$ cat src/rtl/logic_pipe_unit.sv
// rtl/logic_pipe_unit.sv - two-entry bitwise logic pipeline with valid/ready handshakes
// Optional drained-beat counter on OP_CNT when LOGIC_PIPE_UNIT_CNT_EN is defined.
module logic_pipe_unit #(
    parameter int WIDTH = 8
) (
    input  logic             CLK,
    input  logic             RSTn,
    input  logic [WIDTH-1:0] IN0,
    input  logic [WIDTH-1:0] IN1,
    input  logic [2:0]       OP,
    input  logic             IN_VALID,
    output logic             IN_READY,
    output logic [WIDTH-1:0] OUT0,
    output logic             OUT_VALID,
`ifdef LOGIC_PIPE_UNIT_CNT_EN
    input  logic             OUT_READY,
    output logic [15:0]      OP_CNT
`else
    input  logic             OUT_READY
`endif
);

    localparam logic [1:0] ST_EMPTY = 2'd0;
    localparam logic [1:0] ST_ONE   = 2'd1;
    localparam logic [1:0] ST_FULL  = 2'd2;

    logic [1:0]       state;
    logic             live;
    logic [WIDTH-1:0] head;
    logic [WIDTH-1:0] tail;
    logic [WIDTH-1:0] result;
    logic             accept;
    logic             drain;

    always_comb begin
        result = '0;
        case (OP)
            3'b000:  result = IN0 & IN1;
            3'b001:  result = IN0 | IN1;
            3'b010:  result = ~(IN0 | IN1);
            3'b011:  result = ~(IN0 & IN1);
            3'b100:  result = IN0 ^ IN1;
            3'b101:  result = ~(IN0 ^ IN1);
            3'b110:  result = ~IN0;
            default: result = IN0;
        endcase
    end

    // live holds IN_READY low through reset and until the first edge after release
    assign IN_READY  = live && (state != ST_FULL);
    assign OUT_VALID = (state != ST_EMPTY);
    assign OUT0      = head;
    assign accept    = IN_VALID && IN_READY;
    assign drain     = OUT_VALID && OUT_READY;

    // Vacated slots are cleared so OUT0 reads zero whenever nothing is held
    always_ff @(posedge CLK or negedge RSTn) begin
        if (!RSTn) begin
            state <= ST_EMPTY;
            live  <= 1'b0;
            head  <= '0;
            tail  <= '0;
        end else begin
            live <= 1'b1;
            case (state)
                ST_EMPTY: begin
                    if (accept) begin
                        head  <= result;
                        state <= ST_ONE;
                    end
                end
                ST_ONE: begin
                    if (accept && drain) begin
                        head <= result;
                    end else if (accept) begin
                        tail  <= result;
                        state <= ST_FULL;
                    end else if (drain) begin
                        head  <= '0;
                        state <= ST_EMPTY;
                    end
                end
                ST_FULL: begin
                    if (drain) begin
                        head  <= tail;
                        tail  <= '0;
                        state <= ST_ONE;
                    end
                end
                default: begin
                    state <= ST_EMPTY;
                    head  <= '0;
                    tail  <= '0;
                end
            endcase
        end
    end

`ifdef LOGIC_PIPE_UNIT_CNT_EN
    always_ff @(posedge CLK or negedge RSTn) begin
        if (!RSTn) begin
            OP_CNT <= 16'h0000;
        end else if (drain && (OP_CNT != 16'hFFFF)) begin
            OP_CNT <= OP_CNT + 16'h0001;
        end
    end
`endif

endmodule

$ cat config.mk
export PLATFORM = asap7
export DESIGN_NAME = logic_pipe_unit
export DESIGN_NICKNAME = d
export VERILOG_FILES = /design/src/rtl/logic_pipe_unit.sv
export SDC_FILE = /design/constraint.sdc
export NUM_CORES = 1
export LEC_CHECK = 0
export ABC_CLOCK_PERIOD_IN_PS = 260
export BUFFER_PORTS_ARGS = -buffer_cell BUFx2_ASAP7_75t_R
export CORE_MARGIN = 1
export CORE_UTILIZATION = 35
export CORNER = TC
export CTS_BUF_LIST = BUFx8_ASAP7_75t_R
export CTS_CLUSTER_DIAMETER = 8
export DETAILED_ROUTE_END_ITERATION = 6
export MAX_ROUTING_LAYER = M5
export PLACE_DENSITY = 0.57
export SKIP_CTS_REPAIR_TIMING = 1
export SKIP_LAST_GASP = 1
export SLEW_MARGIN = 0
export SYNTH_ARGS = -nofsm -noshare
export SYNTH_HDL_FRONTEND = slang
export SYNTH_SLANG_ARGS = --single-unit
export TNS_END_PERCENT = 100
$ cat constraint.sdc
# times in ps, capacitances in fF
create_clock -name CLK -period 260 [get_ports CLK]
set_clock_uncertainty 20 [all_clocks]
set_input_delay 39 -clock CLK [delete_from_list [all_inputs] [get_ports CLK]]
set_output_delay 39 -clock CLK [all_outputs]
set_load 5 [all_outputs]
==> results of run 1 <==
worst paths after layout:
path,start,to,depth (start not counted)
worst max-delay path,state[0],IN_READY,3
worst min-delay path,RSTn,state[0],2
worst max register to register,live,tail[3],5
worst min register to register,tail[4],tail[4],2
max in group asynchronous,RSTn,tail[0],2
min in group CLK,OUT_READY,state[0],2
critical path: cells and delay by family (launching register included):
family | cells | cell delay [ps]
AND/OR/NAND/NOR | 2 | 46
buffers and inverters | 1 | 28
flip-flops | 1 | 75
sequential cells by signal, summed over array words and instances, names as in the netlist:
signal  count
OUT0        8
tail        8
live        1
state       2
synth_stat cells (all sizes together):
library cell	number
OA211	7
AOI211	1
NOR3	1
DFFASRHQN	19
AOI22	14
XNOR2	1
TIEHI	1
NAND2	3
AND2	12
OA22	7
OAI22	1
AND4	9
BUF	7
NOR2	11
AO221	8
AO32	2
MAJ	8
AO21	19
AO22	10
OA21	1
INV	22
cells by family (layout without fill, tap and decap cells):
group,after synthesis,after routing,share of synthesized area [%]
AO/OA/AOI/OAI,70,70,38.7
XOR/XNOR,1,1,0.708
adder cells (fa/ha/maj),8,8,4.63
buffers and inverters,29,67,8.37
flip-flops,19,19,31.8
other,1,20,0.193
AND/OR/NAND/NOR,36,36,15.6
stage by stage:
step | util (%) | total power (µW) | std cells | setup slack, ps | hold slack, ps
after CTS | 44.5 | 296 | 278 | 5.10 | -15.2
after detailed placement | 43.6 | 229 | 274 | 6.97 | 33.8
final | 44.8 | 297 | 279 | 6.63 | -1.26
after global routing | 44.8 | 307 | 279 | 1.67 | 1.94
after floorplan | - | 198 | 183 | 2.63 | -2.16
after global placement | 43.6 | 229 | 274 | 6.74 | 33.7
power groups by stage:
stage                     registers, µW  logic, µW  clock network [µW]
after floorplan                    98.0        100                   0
after global placement             98.2        131                   0
after detailed placement           98.6        131                   0
after CTS                          97.2        131                68.1
after global routing               98.3        138                70.1
final                              97.2        132                67.8
final cells by class:
type / instances / area [µm²]
inverters: 22 / 0.991
well taps: 58 / 1.69
tie cells: 20 / 0.875
repair buffers: 41 / 3.16
fillers: 352 / 34.6
multi-input cells: 115 / 13.5
flip-flops and latches: 19 / 7.20
clock buffers: 3 / 0.525
clock inverters: 1 / 0.0437
per-layer routing:
layer,up-vias,share of wire (%),track usage (%)
M7,-,0,-
M6,0,0,-
M5,0,3.0,1.96
M4,17,7.3,0.816
M3,105,48,12.5
M2,992,41,14.8
M1,712,-,-
==> results_dict.tcl, run 1 <==
set metrics [dict create \
    route.antenna.remaining_nets 0 \
    synth_top_cell_area_share_pct 31.8 \
    status "finished, violations left" \
    ys_seq_elements 19 \
    hold_class "in -> async" \
    cp.required_ps 201 \
    power_density_nw_per_um2 10600 \
    drc 0 \
    path_max_fanout 4 \
    grt_max_degree 20 \
    wl_m3_um 236 \
    final_cell_mix "BUFx2, INVx1, TIEHIx1" \
    ys_top_cells_by_area "DFFASRHQNx1, AOI22x1, AO21x1, AO221x1, MAJx2" \
    arrival_ps 194 \
    fin_crit_sh_pct 97.5 \
    io_pins 33 \
    holdWs_ps -1.26 \
    hold_viol 4 \
    p_leak_uw 0.0185 \
    synthToLayoutAreaGrowth_pct 23.6 \
    grt_pass1_vias 1677 \
    die-area_um2 101 \
    path_clk_slew_ps 15 \
    slew_headroom_pct 73.9 \
    p_sw_uw 109 \
    rsz0062_at_grt "no" \
    overflow 0 \
    max_stage_delay_ps 75 \
    cts_buffers 3 \
    dp_hpwl_um 371 \
    viasPerCell 6.54 \
    max_freq_mhz 3950 \
    cp_cell_sequence "AND2x2 -> NOR2x1 -> BUFx2" \
    root_buffer "BUFx8" \
    cts_sinks 19 \
    grt_util_all_layers_pct 8.10 \
    netlist_instances 164 \
    nets 245 \
    first_pass_iters 3 \
    dr.first_iter.drc_count 58 \
    yosysTopAreaCell "DFFASRHQNx1" \
    r2r_slack_ps 12 \
    place_area_um2 27.3 \
    grt_pass1_wl_um 804 \
    globalplace.congestion 0.531 \
    p_comb_share_pct 44.4 \
    maxSlewViolCount 0 \
    std_cell_rows 29 \
    startpoint_type "register" \
    drv_cap 0 \
    die_h_um 10.0 \
    max-clock-path-buffers 2 \
    design_area_um2 28.0 \
    peakVddDrop_mv 2.26 \
    wl_m4_um 36 \
    wl_per_cell_um 1.77 \
    synth_area_um2 22.7 \
    p_clk_share_pct 22.8 \
    initial_core_util_pct 36.2 \
    fin_crit_ps 253 \
    path_class "reg -> out" \
    n_antenna_cell 0 \
    switching_share_pct 36.6 \
    clk_latency_ps 44 \
    violations "negative hold slack" \
    die_w_um 10.0 \
    wl_m2_um 204 \
    power.share.sequential_pct 32.8 \
    synth_cell_types 28 \
    core-area_um2 62.6 \
    htreeDepth 1 \
    setup_viol 0 \
    crit_slowest_cell "DFFASRHQNx1" \
    yosysSeqAreaShare_pct 31.8 \
    synth.avg_cell_area_um2 0.138 \
    final_common_cell "BUFx2" \
    tightest_slew_ps 83.6 \
    setup_tns_ps 0 \
    p_int_uw 188 \
    cts_tree "done" \
    drt_wl_total_um 493 \
    vias 1826 \
    yosys_warnings 1 \
    endpoint_kind "primary output" \
    port_buffers 32 \
    drive_gt1_share_pct 40.3 \
]
Note: power is estimated with default switching activity, not from simulation.
==> inputs of run 2 (changes only) <==
CORE_UTILIZATION = 52   (was 35)
PLACE_DENSITY = 0.78   (was 0.57)
==> results_dict.tcl, run 2 (same netlist as run 1, synthesis figures left out) <==
set metrics [dict create \
    status "complete, no violations" \
    die_h_um 8.60 \
    std_cell_rows 24 \
    n_antenna_cell 0 \
    use_m2_pct 17.5 \
    clk_latency_ps 44 \
    grt_util_all_layers_pct 10.7 \
    regArea_um2 7.20 \
    cp.required_ps 201 \
    fin_crit_ps 250 \
    gr-usage-m4_pct 1.92 \
    max_freq_mhz 4000 \
    drc 0 \
    holdWs_ps 10.4 \
    die_w_um 8.60 \
    switching_share_pct 36.8 \
    final_cell_mix "BUFx2, INVx1, TIEHIx1" \
    path_class "reg -> out" \
    drt_wl_total_um 498 \
    peakVddDrop_mv 3.31 \
    use_m3_pct 17.6 \
    synthToLayoutAreaGrowth_pct 22.6 \
    rsz0062_at_grt "no" \
    power_density_nw_per_um2 10700 \
    cts_tree "done" \
    initial_core_util_pct 53.5 \
    p_comb_share_pct 44.7 \
    p_clk_share_pct 22.6 \
    core-area_um2 42.3 \
    cts_sinks 19 \
    tightest_slew_ps 73.6 \
    startpoint_type "register" \
    path_max_fanout 11 \
    cts_buffers 3 \
    die-area_um2 74.0 \
    power_uw 297 \
    maxSlewViolCount 0 \
    dr.first_iter.drc_count 52 \
    overflow 0 \
    setup_viol 0 \
    drive_gt1_share_pct 40.5 \
    top_usage_layer "M3" \
    final_common_cell "BUFx2" \
    max-clock-path-buffers 2 \
    vias 1884 \
    grt_pass1_wl_um 800 \
    port_buffers 32 \
    first_pass_iters 4 \
    hold_viol 0 \
    fillerInstances 219 \
    globalplace.congestion 0.525 \
    viasPerCell 6.98 \
    grt_max_degree 20 \
    htreeDepth 1 \
    slew_headroom_pct 77.0 \
    setup_tns_ps 0 \
    root_buffer "BUFx8" \
    nets 246 \
    arrival_ps 191 \
    p_leak_uw 0.0185 \
    fin_crit_sh_pct 96.3 \
    multi_input_area_um2 13.5 \
    power.share.sequential_pct 32.7 \
    grt_pass1_vias 1816 \
    path_clk_slew_ps 15 \
    endpoint_kind "primary output" \
    dp_hpwl_um 388 \
    route.antenna.remaining_nets 0 \
    drv_cap 0 \
    io_pins 33 \
    p_sw_uw 109 \
    p_int_uw 188 \
    hold_class "in -> async" \
    wl_per_cell_um 1.84 \
]
==> run 2: changes by cell type in the layout (fill, tap and decap cells not counted) <==
cell   delta
BUFx2     +2
BUFx3     -1
==> run 2: cell type report <==
type | count | share of cell area, %
multi-input cells | 115 | 48.7
flip-flops and latches | 19 | 25.9
repair buffers | 42 | 11.6
well taps | 48 | 5.04
inverters | 22 | 3.57
tie cells | 20 | 3.15
clock buffers | 3 | 1.89
clock inverters | 1 | 0.157
==> run 2: metrics by stage <==
| step | instance area, µm² | worst slack, ps | util (%) | cells |
|---|---|---|---|---|
| after floorplan | 23.5 | 2.63 | - | 183 |
| after global placement | 27.0 | 9.46 | 63.7 | 263 |
| after detailed placement | 27.0 | 6.06 | 63.7 | 263 |
| after CTS | 27.6 | 11.0 | 65.1 | 267 |
| after global routing | 27.8 | 6.01 | 65.6 | 270 |
| final | 27.8 | 9.73 | 65.6 | 270 |
==> run 2: path summary, 6_finish.rpt <==
check                                from         to  slack [ps]  cells past startpoint
worst min register to register    tail[5]    tail[5]          52                      2
max in group asynchronous            RSTn    tail[5]         155                      4
worst min-delay path                 RSTn    OUT0[3]          10                      3
worst max register to register       live    tail[4]          14                      5
min in group CLK                OUT_READY   state[0]          18                      2
worst max-delay path             state[0]  OUT_VALID          10                      3
==> run 2: critical path: stages (launching register included) <==
cell,delay (ps)
DFFASRHQNx1,68
BUFx3,35
NAND2x1,14
BUFx2,28
==> run 2: power by group through the flow <==
stage | Combinational [µW] | Sequential [µW] | Clock, µW
2_1_floorplan | 100 | 98.0 | 0
3_3_place_gp | 129 | 98.2 | 0
3_5_place_dp | 131 | 98.7 | 0
4_1_cts | 131 | 97.3 | 67.2
5_1_grt | 137 | 98.1 | 69.3
6_report | 133 | 97.2 | 66.9
==> run 2: layer usage <==
metal,vias to the layer above,wire length (µm)
M4,32,36
M7,-,0
M2,1013,173
M1,714,-
M3,125,264
M5,0,23
M6,0,0
==> inputs of run 3 (changes only) <==
CTS_BUF_LIST = BUFx2_ASAP7_75t_R BUFx4_ASAP7_75t_R BUFx8_ASAP7_75t_R   (was BUFx8_ASAP7_75t_R)
GPL_TIMING_DRIVEN = 0   (was default)
==> results_dict.tcl, run 3 (same netlist as run 1, synthesis figures left out) <==
set metrics [dict create \
    worst_r2r_endpoint "OUT0[1]" \
    path_clk_slew_ps 36 \
    hold_class "in -> async" \
    vias 1966 \
    first_pass_iters 3 \
    reg2reg_from "state[0]" \
    htreeDepth 1 \
    synthToLayoutAreaGrowth_pct 24.5 \
    final_cell_mix "BUFx2, TIEHIx1, DFFASRHQNx1, INVx1, AO21x1" \
    fin_crit_sh_pct 102 \
    cp.required_ps 201 \
    initial_core_util_pct 53.5 \
    die_w_um 8.60 \
    drc 0 \
    max_freq_mhz 3770 \
    drt_wl_total_um 512 \
    setup_viol 10 \
    dr.first_iter.drc_count 43 \
    wl_m3_um 252 \
    place_area_um2 27.1 \
    endpoint_kind "primary output" \
    slew_headroom_pct 73.6 \
    n_antenna_cell 0 \
    cts_sinks 19 \
    grt_max_degree 20 \
    clk_latency_ps 46 \
    hold_viol 0 \
    wl_per_cell_um 1.87 \
    status "finished, violations left" \
    core-area_um2 42.3 \
    std_cell_rows 24 \
    route.antenna.remaining_nets 0 \
    setup_slack_ps -5.41 \
    die-area_um2 74.0 \
    p_leak_uw 0.0194 \
    fin_crit_ps 265 \
    drive_gt1_share_pct 42.5 \
    final_common_cell "BUFx2" \
    power_density_nw_per_um2 9770 \
    wl_m4_um 52 \
    final_util_pct 66.6 \
    grt_pass1_wl_um 808 \
    grt_util_all_layers_pct 10.9 \
    top_layer "M5" \
    cts_tree "done" \
    viasPerCell 7.18 \
    grt_pass1_vias 1770 \
    drv_cap 0 \
    startpoint_type "register" \
    dp_hpwl_um 373 \
    r2r_slack_ps -4 \
    violations "negative setup slack" \
    fillerInstances 225 \
    die_h_um 8.60 \
    path_class "reg -> out" \
    nets 250 \
    tightest_slew_ps 84.4 \
    root_buffer "BUFx2" \
    port_buffers 30 \
    io_pins 33 \
    design_area_um2 28.2 \
    rsz0062_at_grt "yes" \
    overflow 0 \
    peakVddDrop_mv 2.21 \
    arrival_ps 206 \
    wl_m2_um 180 \
    cts_buffers 3 \
    path_max_fanout 4 \
    maxSlewViolCount 0 \
    max-clock-path-buffers 2 \
    r2r_cells 5 \
    globalplace.congestion 0.529 \
]
-- run 3: cell count changes in the layout (fill, tap and decap cells not counted), sizes merged --
| cell | previous run | this run |
|---|---|---|
| BUF | 45 | 49 |
-- run 3: worst max-delay path by stage --
stage | start | endpoint | slack [ps] | depth (start not counted)
finish | state[0] | IN_READY | -5 | 4
global route | state[0] | IN_READY | -14 | 4
CTS | state[1] | IN_READY | -55 | 4
detailed placement | state[1] | OUT0[1] | -24 | 4
global placement | state[1] | OUT0[6] | -19 | 4
floorplan | state[1] | OUT0[0] | 3 | 4
-- run 3: metal layers --
metal  vias to the layer above  global-route usage [%]
M7                           -                       -
M6                           0                       -
M5                           0                    3.56
M4                          39                    2.41
M3                         182                    16.0
M2                        1023                    18.8
M1                         722                       -
-- run 3: where the power goes --
group | leakage, µW | switching [µW] | internal [µW] | total (µW)
Sequential | 0.00299 | 6.71 | 89.9 | 96.6
Clock | 0.000256 | 27.9 | 13.0 | 40.8
Combinational | 0.0161 | 77.0 | 61.1 | 138
-- run 3: stage by stage --
step	setup WS [ps]	instances	total power [µW]	hold WS (ps)	setup TNS, ps
3_3_place_gp	-18.9	261	227	31.1	-147
5_1_grt	-14.0	274	284	4.02	-117
6_report	-5.41	274	276	4.13	-16.4
2_1_floorplan	2.63	183	198	-2.16	0
4_1_cts	-55.4	265	269	-25.5	-262
3_5_place_dp	-23.7	261	230	32.3	-175
-- run 3: critical path, stage by stage, from the launching register on --
cell and delay, ps:
DFFASRHQNx1 76, BUFx3 28, AND2x4 21, NOR2x1 10, BUFx3 24
-- run 3: cell type report --
| type | instances | area (µm²) | area share [%] |
|---|---|---|---|
| plain buffers | 7 | 0.919 | 3.26 |
| clock buffers | 3 | 0.219 | 0.775 |
| well taps | 48 | 1.40 | 4.96 |
| clock inverters | 1 | 0.0583 | 0.207 |
| multi-input cells | 115 | 13.6 | 48.1 |
| flip-flops and latches | 19 | 7.20 | 25.5 |
| repair buffers | 39 | 2.95 | 10.4 |
| tie cells | 20 | 0.875 | 3.10 |
| inverters | 22 | 1.02 | 3.62 |
